## src/rtl/store_buffer.sv

```systemverilog
// Store buffer between the pipeline and a single-ported data memory.
// Buffers stores in a circular FIFO, forwards to loads, and drains when the port is free.
module store_buffer #(
  parameter int DEPTH = 4
) (
  input  logic                     clk,
  input  logic                     reset,
  input  logic                     st_valid,
  input  logic [31:0]              st_addr,
  input  logic [31:0]              st_data,
  input  logic                     ld_valid,
  input  logic [31:0]              ld_addr,
  output logic                     stall,
  output logic                     fwd_hit,
  output logic [31:0]              fwd_data,
  output logic [31:0]              address,
  output logic [31:0]              write_data,
  output logic                     mem_read,
  output logic                     mem_write,
  output logic [$clog2(DEPTH):0]   count
);

  localparam int PW = $clog2(DEPTH);
  localparam int CW = PW + 1;

  logic [31:0]      ent_addr [DEPTH];
  logic [31:0]      ent_data [DEPTH];
  logic [DEPTH-1:0] ent_valid;
  logic [PW-1:0]    head;
  logic [PW-1:0]    tail;

  logic             full;
  logic             empty;
  logic             enq;
  logic             drain;
  logic             hit_c;
  logic [31:0]      hit_data_c;
  logic [PW-1:0]    idx;

  assign full  = (count == CW'(DEPTH));
  assign empty = (count == '0);

  // Walk oldest to youngest so the youngest matching entry wins.
  always_comb begin
    hit_c      = 1'b0;
    hit_data_c = '0;
    idx        = head;
    for (int i = 0; i < DEPTH; i++) begin
      idx = head + PW'(i);
      if (ld_valid && ent_valid[idx] && (ent_addr[idx] == ld_addr)) begin
        hit_c      = 1'b1;
        hit_data_c = ent_data[idx];
      end
    end
  end

  always_comb begin
    stall      = 1'b0;
    fwd_hit    = 1'b0;
    fwd_data   = '0;
    address    = '0;
    write_data = '0;
    mem_read   = 1'b0;
    mem_write  = 1'b0;
    if (!reset) begin
      fwd_hit  = hit_c;
      fwd_data = hit_data_c;
      stall    = st_valid && full;
      // A full buffer must drain to make progress; only forwarded loads may proceed.
      if (full) begin
        mem_write  = 1'b1;
        address    = ent_addr[head];
        write_data = ent_data[head];
        if (ld_valid && !hit_c) begin
          stall = 1'b1;
        end
      end else if (ld_valid) begin
        mem_read = 1'b1;
        address  = ld_addr;
      end else if (!empty) begin
        mem_write  = 1'b1;
        address    = ent_addr[head];
        write_data = ent_data[head];
      end
    end
  end

  assign enq   = st_valid && !full && !reset;
  assign drain = mem_write;

  always_ff @(posedge clk) begin
    if (reset) begin
      head      <= '0;
      tail      <= '0;
      count     <= '0;
      ent_valid <= '0;
    end else begin
      if (enq) begin
        ent_addr[tail]  <= st_addr;
        ent_data[tail]  <= st_data;
        ent_valid[tail] <= 1'b1;
        tail            <= tail + 1'b1;
      end
      if (drain) begin
        ent_valid[head] <= 1'b0;
        head            <= head + 1'b1;
      end
      count <= count + CW'(enq) - CW'(drain);
    end
  end

endmodule

```

## config.mk

```make
export PLATFORM = asap7
export DESIGN_NAME = store_buffer
export DESIGN_NICKNAME = d
export VERILOG_FILES = /design/src/rtl/store_buffer.sv
export SDC_FILE = /design/constraint.sdc
export NUM_CORES = 1
export LEC_CHECK = 0
export BUFFER_PORTS_ARGS = -buffer_cell BUFx2_ASAP7_75t_R
export CAP_MARGIN = 20
export CORE_UTILIZATION = 25
export CORNER = BC
export DETAILED_ROUTE_END_ITERATION = 10
export REMOVE_ABC_BUFFERS = 1
export SYNTH_ARGS = -nofsm -noshare
export SYNTH_HDL_FRONTEND = slang
export SYNTH_SLANG_ARGS = --single-unit
```

## constraint.sdc

```tcl
# times in ps, capacitances in fF
create_clock -name clk -period 640 [get_ports clk]
set_input_delay 0 -clock clk [delete_from_list [all_inputs] [get_ports clk]]
set_output_delay 0 -clock clk [all_outputs]
set_load 10 [all_outputs]
```

# Yosys cells after proc, flatten, opt, wreduce, memory -nomap -nowiden
# Memories as Yosys holds them, arrays and structs flattened. A register that Yosys moved wholly into a read port is not among the register bits.
# Index checks and enable logic that the tools add are counted.
[word_totals]
input_bits = 100
word_cells = 95
output_inout_bits = 103
latchBits = 0
memories = 2
ramBits = 256
rom_bits = 0
register_bits = 11
[op_classes]
n_reduce_logical = 18
n_eq_ne = 5
n_mux = 50
magnitude_cmp = 7
n_addsub = 6
div = 0
n_bitwise = 3
n_shift = 0
n_mul = 0
[memory_table]
columns = ["memory", "words", "word_bits", "rd", "rd_ports_with_merged_regs", "wr", "line_no", "rtl"]
rows = [
  ["ent_addr", 4, 32, 4, 1, 1, "26", "logic [31:0] ent_addr [DEPTH];"],
  ["ent_data", 4, 32, 4, 1, 1, "27", "logic [31:0] ent_data [DEPTH];"],
]
[ops]
columns = ["operator", "count"]
rows = [
  ["32-bit 2-to-1 mux", 13],
  ["32-bit == test", 4],
  ["1-bit 2-to-1 mux", 24],
  ["2-bit by 3-bit less-than comparator with 1-bit output (second input constant)", 5],
  ["1-bit logical AND", 14],
  ["4-bit 2-to-1 mux", 3],
  ["1-bit binary-select mux with 2-bit select", 4],
  ["2-bit 2-to-1 mux", 4],
  ["2-bit by 1-bit adder with 2-bit output (second input constant)", 2],
  ["2-bit adder (second input constant)", 2],
  ["4-bit bitwise AND", 1],
  ["1-bit demux with 2-bit select", 2],
  ["2-bit by 1-bit >= comparator with 1-bit output (second input constant)", 2],
  ["4-bit inverter", 1],
  ["4-bit bitwise OR", 1],
  ["3-bit by 1-bit adder with 3-bit output", 1],
  ["3-bit == test (second input constant)", 1],
  ["1-bit logical NOT", 3],
  ["3-bit logical NOT", 1],
  ["3-bit by 1-bit subtractor with 3-bit output", 1],
]

# Longest topological paths before layout
# Gate-level depths: netlist of the first run.
[logic_depth]
depth_word = 13
mapped_depth = 14

# Worst setup path before layout of the first run
# No wires, ideal clock.
[synth_timing]
path_kind = "register to output"
from = "reg head[0]"
to = "out fwd_data[16]"
stages_incl_launch_ff = 14
arrival_time_ps = 337.3
slack_ps = 302.7
t_required_ps = 640.0
path_cell_list = "DFFHQNx1 BUFx2 BUFx2 NAND2x1 OA21x2 XNOR2x2 NAND2x1 AND5x1 AND4x1 BUFx2 BUFx2 AO32x1 AOI21x1 OAI21x1"
[synth_between]
elab_chain_cells = 9
[synth_lines]
columns = ["item", "line_no", "rtl"]
rows = [
  ["start, declared", "29", "logic [PW-1:0] head;"],
  ["start signal, assigned", "106", "head <= head + 1'b1;"],
  ["parallel branches: the longest is 7 deep, another holds memory read 4 x 32 bit", "n/a", ""],
  ["32-bit 2-to-1 mux (*)", "50", "if (ld_valid && ent_valid[idx] && (ent_addr[idx] == ld_addr)) begin"],
  ["32-bit 2-to-1 mux (*)", "65", "if (!reset) begin"],
  ["end, declared", "15", "output logic [31:0] fwd_data,"],
]
# Mark *: on every way between the ends. The select of a mux whose other input is x is not followed.

# Worst setup path after layout of the first run
[layout_timing]
from = "reg head[0]"
to = "out fwd_data[10]"
# Same word-level chain as after synthesis.

==> key figures, run 1 <==
Status
  – Status: finished clean

Global routing
  – Vias in the first global route: 26400
  – Grt total ovfl: 0
  – Largest net degree at the start of global routing: 102
  – M2 Use GR: 21.0%
  – Global-route wire length before repair: about 16 mm
  – Tot GR Track Use: 8.89%
  – GR Layer Usage M4: 2.79%
  – GR peak layer: M2
  – GR M3 Demand/Resource: 18.2%

Worst setup path
  – Element type at the critical path end: primary output
  – Startpoint Class: flop
  – Critical path class: flop to primary output
  – CP max stage delay: 76 ps
  – Delay-heaviest family, CP: simple AND/OR/NAND/NOR gates
  – Arrival @ worst endpoint: 632 ps
  – Worst path bufs/invs: 3
  – RR Startpoint: count[0]
  – CP cell instances: BUFx6f > NAND2x1 > OA211x2 > AO21x1 > XNOR2x2 > OR4x1 > OR3x1 > NOR3x1 > BUFx3 > AO32x1 > BUFx2
  – Critical Path Source: head[0]
  – Critical path required time: 640 ps
  – CP max-delay cell: DFFHQNx3
  – Crit-path max FO: 97

Route
  – 1st-iter DRT viols: about 860
  – 1st-pass router iterations: 4
  – Total wire length: between 10 and 15 mm
  – Via/cell ratio: ~8.1
  – # DRC: 0
  – Antenna Nets Post-Route: 0
  – Via count of the routed design: ~31000
  – Wire per inst: 3.07 um

STA
  – Skew final: about 6.2 ps
  – RSZ-0062 raised after global routing: no
  – Crit share post-route: 98.8%
  – Final Hold Violating Endpoints: 0
  – Worst slew pin tran: slightly below 300 ps
  – Final setup vio count: 0
  – Setup WS post-layout: approximately 7.9 ps
  – Fmax: between 1500 and 2000 MHz
  – Final count of pins violating max slew: 0
  – Final Critical Period: ~630 ps
  – Fin Hold WS: 4.33 ps
  – Rel. slew slack: roughly 7.4%

Logic synthesis
  – Syn_area_per_cell: between 0.1 and 0.15 um^2
  – Yosys reg bits: roughly 270
  – Post-synth cell types: 38
  – Sequential share of the synthesized area: 23.3%
  – Cell count after synthesis: 3041
  – Synthesis Warnings: 1
  – Post-synthesis cell area: about 340 um^2

Clock tree
  – TritonCTS clock tree: built
  – # clock sinks: roughly 270
  – Num CTS Buffers: 18
  – Reg clk slew, reported paths: 17 ps
  – Clock Latency Late Sink: 71 ps
  – Root Driver: BUFx8
  – H-tree Lvls: 1
  – Clock tree buffer depth: 3

Placement
  – Pre-CTS WS: 101 ps
  – Dpl hpwl: roughly 8.0 mm
  – PortBufs: about 200
  – Placed Area: between 300 and 400 um^2
  – GPL Wtd Cong: ~0.6

Job
  – Max-cap check violation count: 0

Power and ir drop
  – Internal power: roughly 2600 uW
  – Comb pwr share: between 60% and 70%
  – Static Leak: between 0.2 and 0.3 uW
  – Power Dens Cells: 11800 nW/um^2
  – Sw power: about 1900 uW
  – Sequential power share: between 20% and 30%
  – Switching Fraction: a little over two fifths
  – Clock share of power: approximately an eighth
  – Worst IR drop on VDD: roughly 3.8 mV

Floorplanning
  – Core area: between 1000 and 1500 um^2
  – Starting Density: between 20% and 30%
  – DIE AREA: ~1500 um^2
  – Die Wd: ~39 um
  – Die Y: ~39 um
  – Row count: roughly 140
  – Io pins: between 200 and 250

Min path
  – Hold Startpoint: st_addr[29]
  – Worst hold path class: input pin to flop

Finish
  – Post-route cell area: 383 um^2
  – Multi-input gate area: between 200 and 250 um^2
  – Antenna diode count: 0
  – Nets: roughly 3500
  – Sequential cell area: between 70 and 80 um^2
  – Synth-to-Final Area Change: 13.7%
  – # fillers: about 6400
  – Share of cells above drive strength 1: between 40 and 50%
cell usage in the layout, fill, tap and decap left out, types with 16 or more instances in the layout:
master,count
BUFx2,609
AO21x1,486
AND2x2,276
BUFx3,37
AO32x1,53
OR4x1,17
AND4x1,47
DFFHQNx1,265
OA211x2,262
AND3x1,33
OAI21x1,61
INVx1,233
AO22x1,30
NAND2x1,355
OA21x2,182
AOI21x1,46
NOR2x1,166
XNOR2x2,55
OR3x1,49
AOI211x1,16
AO221x1,20
sequential cells by signal, indices dropped and copies added, names as in the netlist, named ones only:
register / count
ent_addr: 128
ent_data: 128
ent_valid: 4
count: 3
head: 2
tail: 2
power groups by stage:
| stage | logic [uW] | clock network, uW | registers (uW) |
|---|---|---|---|
| finish | 2850 | 571 | 1090 |
| global route | 2930 | 597 | 1100 |
| CTS | 2790 | 576 | 1090 |
| detailed placement | 2710 | 0 | 1110 |
| global placement | 2700 | 0 | 1110 |
| floorplan | 2290 | 0 | 1200 |
worst register-to-register path: stages (launching register included):
cell      delay (ps)
DFFHQNx1          59
NAND2x1           27
OR2x2             21
AND3x1            34
AND3x4            54
BUFx3            142
NOR2x1            30
AO21x1            18
BUFx2             14
path summary, 6_finish.rpt:
kind	end	slack, ps	cells past startpoint
setup / recovery	fwd_data[10]	8	11
hold / removal	ent_addr[3][29]	4	7
setup reg to reg	ent_data[3][29]	238	8
hold reg to reg	ent_data[3][16]	50	2
layout make-up:
class	count	area share, %
Tap cell	338	2.57
Multi-Input combinational cell	2254	59.2
Inverter	237	2.73
Clock buffer	25	1.74
Clock inverter	6	0.293
Sequential cell	269	20.5
Timing Repair Buffer	658	12.9
cells in the mapped netlist:
library cell | number | share of area [%]
BUFx2 | 243 | 5.3
AND5x1 | 9 | 0.31
BUFx8 | 1 | 0.052
OA211x2 | 262 | 9.1
OAI21x1 | 61 | 2.1
AO221x1 | 20 | 0.87
AOI21x1 | 46 | 1.6
INVx2 | 1 | 0.017
OR3x1 | 49 | 1.3
OA21x2 | 182 | 5.5
NAND3x1 | 5 | 0.24
AND3x1 | 37 | 0.96
NAND2x1 | 356 | 9.2
OR4x1 | 17 | 0.52
OR2x2 | 14 | 0.36
AO22x1 | 30 | 1.2
AOI221x1 | 1 | 0.061
INVx1 | 236 | 3.1
AND4x1 | 47 | 1.4
XOR2x2 | 9 | 0.43
OA33x2 | 1 | 0.043
XNOR2x2 | 55 | 2.6
BUFx4f | 3 | 0.10
OR5x1 | 11 | 0.38
NOR2x1 | 166 | 4.3
OA222x2 | 2 | 0.10
AND2x2 | 276 | 7.2
NOR3x1 | 13 | 0.62
OA22x2 | 8 | 0.35
AO211x2 | 10 | 0.69
OAI22x1 | 6 | 0.26
BUFx6f | 4 | 0.17
DFFHQNx1 | 269 | 23
AO21x1 | 486 | 13
AOI22x1 | 6 | 0.26
AO32x1 | 53 | 1.8
AOI211x1 | 16 | 0.83
BUFx3 | 30 | 0.78
metal layers:
| layer | wire (um) | up-vias |
|---|---|---|
| M4 | 1340 | 203 |
| M2 | 4450 | 17000 |
| M1 | - | 11400 |
| M6 | 1 | 0 |
| M5 | 223 | 4 |
| M7 | 0 | - |
| M3 | 5600 | 2112 |
metrics by stage:
stage,TNS [ps],utilization (%),instances,total power (uW)
after global routing,0,28.6,3787,4630
after detailed placement,0,25.8,3349,3820
final,0,28.6,3787,4510
after floorplan,-89588,-,2760,3490
after CTS,0,28.6,3786,4460
after global placement,0,25.8,3349,3820
repair_timing:
item | CTS | global route
setup endpoints to repair | 0 | 34
gates resized for setup | 0 | 1
hold endpoints to repair | 268 | 0
hold buffers | 406 | 0
setup buffers | 0 | 1
logic make-up after synthesis:
| logic type | share of synthesized area, % |
|---|---|
| flip-flops | 23.3 |
| AND/OR/NAND/NOR | 26.8 |
| AO/OA/AOI/OAI | 37.4 |
| XOR/XNOR | 3.05 |
| buffers and inverters | 9.45 |
(Power assumes the default switching activity.)
==> run 2, diff against run 1 <==
--- a/config.mk
+++ b/config.mk
@@ -10,6 +10,7 @@
 export CORE_UTILIZATION = 25
 export CORNER = BC
 export DETAILED_ROUTE_END_ITERATION = 10
+export RECOVER_POWER = 100
 export REMOVE_ABC_BUFFERS = 1
 export SYNTH_ARGS = -nofsm -noshare
 export SYNTH_HDL_FRONTEND = slang
==> run 2 against run 1 <==
Final cell count did not move. The flow now finishes with violations (capacitance limit, slew limit). Critical path type unchanged. Clock skew rose by 0.24 ps. Wire length barely moved. Via count fell by 0.33%. Largest cell class unchanged. Die area did not move. Critical path depth fell by 1. Utilization barely moved. Combinational power barely moved. Maximum frequency rose by 2.4%. Sequential cell count did not move. Cell area fell by 0.13%. Hold slack improved by 0.45 ps.
==> key figures, run 2 (synthesis results as in run 1) <==
Finish
  – Share of cells above drive strength 1: a little over two fifths
  – # fillers: around 6400
  – Commonest non-fill, non-tap cell in the layout: BUFx2
  – Antenna diode count: 0
  – Most frequent cells in the layout: BUFx2 (623), AO21x1 (486), NAND2x1 (355), AND2x2 (276), DFFHQNx1 (265)
  – Synth-to-Final Area Change: 13.5%
  – Largest registers: ent_addr (128), ent_data (128), ent_valid (4)
  – Nets: between 3000 and 4000

Floorplanning
  – Starting Density: approximately 25%
  – Die Y: about 39 um
  – Core area: about 1300 um^2
  – Die Wd: ~39 um
  – Row count: roughly 140
  – DIE AREA: 1500 um^2
  – Io pins: a little over 200

STA
  – Skew final: 6.40 ps
  – Final Hold Violating Endpoints: 0
  – Crit share post-route: a little over nine tenths
  – Final setup vio count: 0
  – Rel. slew slack: -99.5%
  – Final count of pins violating max slew: 112
  – Setup WS post-layout: roughly 23 ps
  – Final Critical Period: between 600 and 700 ps
  – Worst slew pin tran: about 640 ps
  – Fmax: 1620 MHz
  – RSZ-0062 raised after global routing: no

Global routing
  – Vias in the first global route: roughly 26000
  – Global-route wire length before repair: between 15 and 20 mm
  – Largest net degree at the start of global routing: between 100 and 150
  – Grt total ovfl: 0
  – Tot GR Track Use: between 8 and 9%

Placement
  – Pre-CTS WS: approximately 100 ps
  – Dpl hpwl: between 8 and 9 mm
  – PortBufs: roughly 200
  – GPL Wtd Cong: between 0.6 and 0.7

Worst setup path
  – Arrival @ worst endpoint: a little over 600 ps
  – Element type at the critical path end: primary output
  – Delay-heaviest family, CP: simple AND/OR/NAND/NOR gates
  – CP cell instances: BUFx6f > OA21x2 > AO32x1 > OR5x1 > OR5x1 > OR4x1 > NOR3x1 > BUFx3 > AO32x1 > BUFx2
  – Critical path required time: 640 ps
  – CP max-delay cell: DFFHQNx3
  – Critical path class: flop to primary output
  – Startpoint Class: flop
  – Crit-path max FO: 97
  – CP max stage delay: just under 80 ps
  – Worst path bufs/invs: 3

Route
  – Via/cell ratio: roughly 8.1
  – 1st-iter DRT viols: between 800 and 900
  – Total wire length: around 12 mm
  – M4 WL: around 1.3 mm
  – Wire per inst: 3.06 um
  – Antenna Nets Post-Route: 0
  – M2 WL: 4.43 mm
  – Via count of the routed design: ~31000
  – # DRC: 0
  – 1st-pass router iterations: 4
  – M3 wire length: roughly 5.6 mm

Power and ir drop
  – Clock share of power: about 13%
  – Internal power: between 2000 and 3000 uW
  – Sequential power share: between 20% and 30%
  – Power Dens Cells: about 12000 nW/um^2
  – Comb pwr share: 63.2%
  – Sw power: 1890 uW
  – Switching Fraction: a little over two fifths
  – Static Leak: ~0.25 uW
  – Worst IR drop on VDD: about 3.8 mV
  – Overall Power: between 4000 and 5000 uW

Job
  – Max-cap check violation count: 2

Clock tree
  – Clock Latency Late Sink: 72 ps
  – H-tree Lvls: 1
  – # clock sinks: approximately 270
  – Reg clk slew, reported paths: 17 ps
  – Root Driver: BUFx8
  – Clock tree buffer depth: 3
  – Num CTS Buffers: 18
  – TritonCTS clock tree: built

Status
  – Status: finished, violations left
  – Failing checks: capacitance limit, slew limit

Min path
  – Worst hold path class: input pin to flop
-- run 2: worst paths after layout --
| check | start | endpoint | slack, ps | depth (start not counted) |
|---|---|---|---|---|
| setup reg to reg | count[0] | ent_addr[3][16] | 42 | 8 |
| setup / recovery | head[0] | fwd_data[10] | 23 | 10 |
| hold / removal | st_addr[29] | ent_addr[3][29] | 5 | 7 |
| hold reg to reg | ent_data[3][16] | ent_data[3][16] | 50 | 2 |
-- run 2: worst min-delay path: stages --
cell and delay [ps]:
BUFx2 11, BUFx2 12, BUFx2 12, BUFx2 12, BUFx2 15, AO21x1 15
BUFx2 12
-- run 2: timing repair --
item	CTS	global route
hold buffers	406	0
endpoints found under the setup margin	0	34
hold endpoints to repair	268	0
gates resized for setup	0	1
setup buffers	0	1
-- run 2: cell type report --
cell class / count / area, um^2 / share of cell area [%]
tap: 338 / 9.86 / 2.58
clock inverter: 6 / 1.12 / 0.294
clock buffer: 25 / 6.66 / 1.74
sequential: 269 / 78.5 / 20.5
inverter: 237 / 10.5 / 2.73
multi-input combinational: 2254 / 227 / 59.3
timing repair buffer: 658 / 49.1 / 12.9
-- run 2: power groups by stage --
stage               Sequential [uW]  Clock, uW  Combinational (uW)
floorplan                      1200          0                2290
detailed placement             1110          0                2710
CTS                            1090        576                2790
global placement               1110          0                2700
finish                         1090        571                2850
global route                   1100        597                2940
-- run 2: through the flow --
step,utilization (%),TNS [ps],instance area [um^2],hold slack (ps),std cells
finish,28.6,0,382,4.78,3787
global route,28.6,0,382,0.951,3787
CTS,28.6,0,383,0.296,3786
detailed placement,25.8,0,345,19.7,3349
global placement,25.8,0,345,19.4,3349
floorplan,-,-89588,315,-3.68,2760
-- run 2: per-layer routing --
metal	vias to the layer above	part of all wire, %	global-route usage [%]
M1	11400	-	-
M2	16900	38	21.0
M3	2078	48	18.2
M4	198	12	2.79
M5	6	1.9	1.11
M6	0	0.026	0
M7	-	0	0
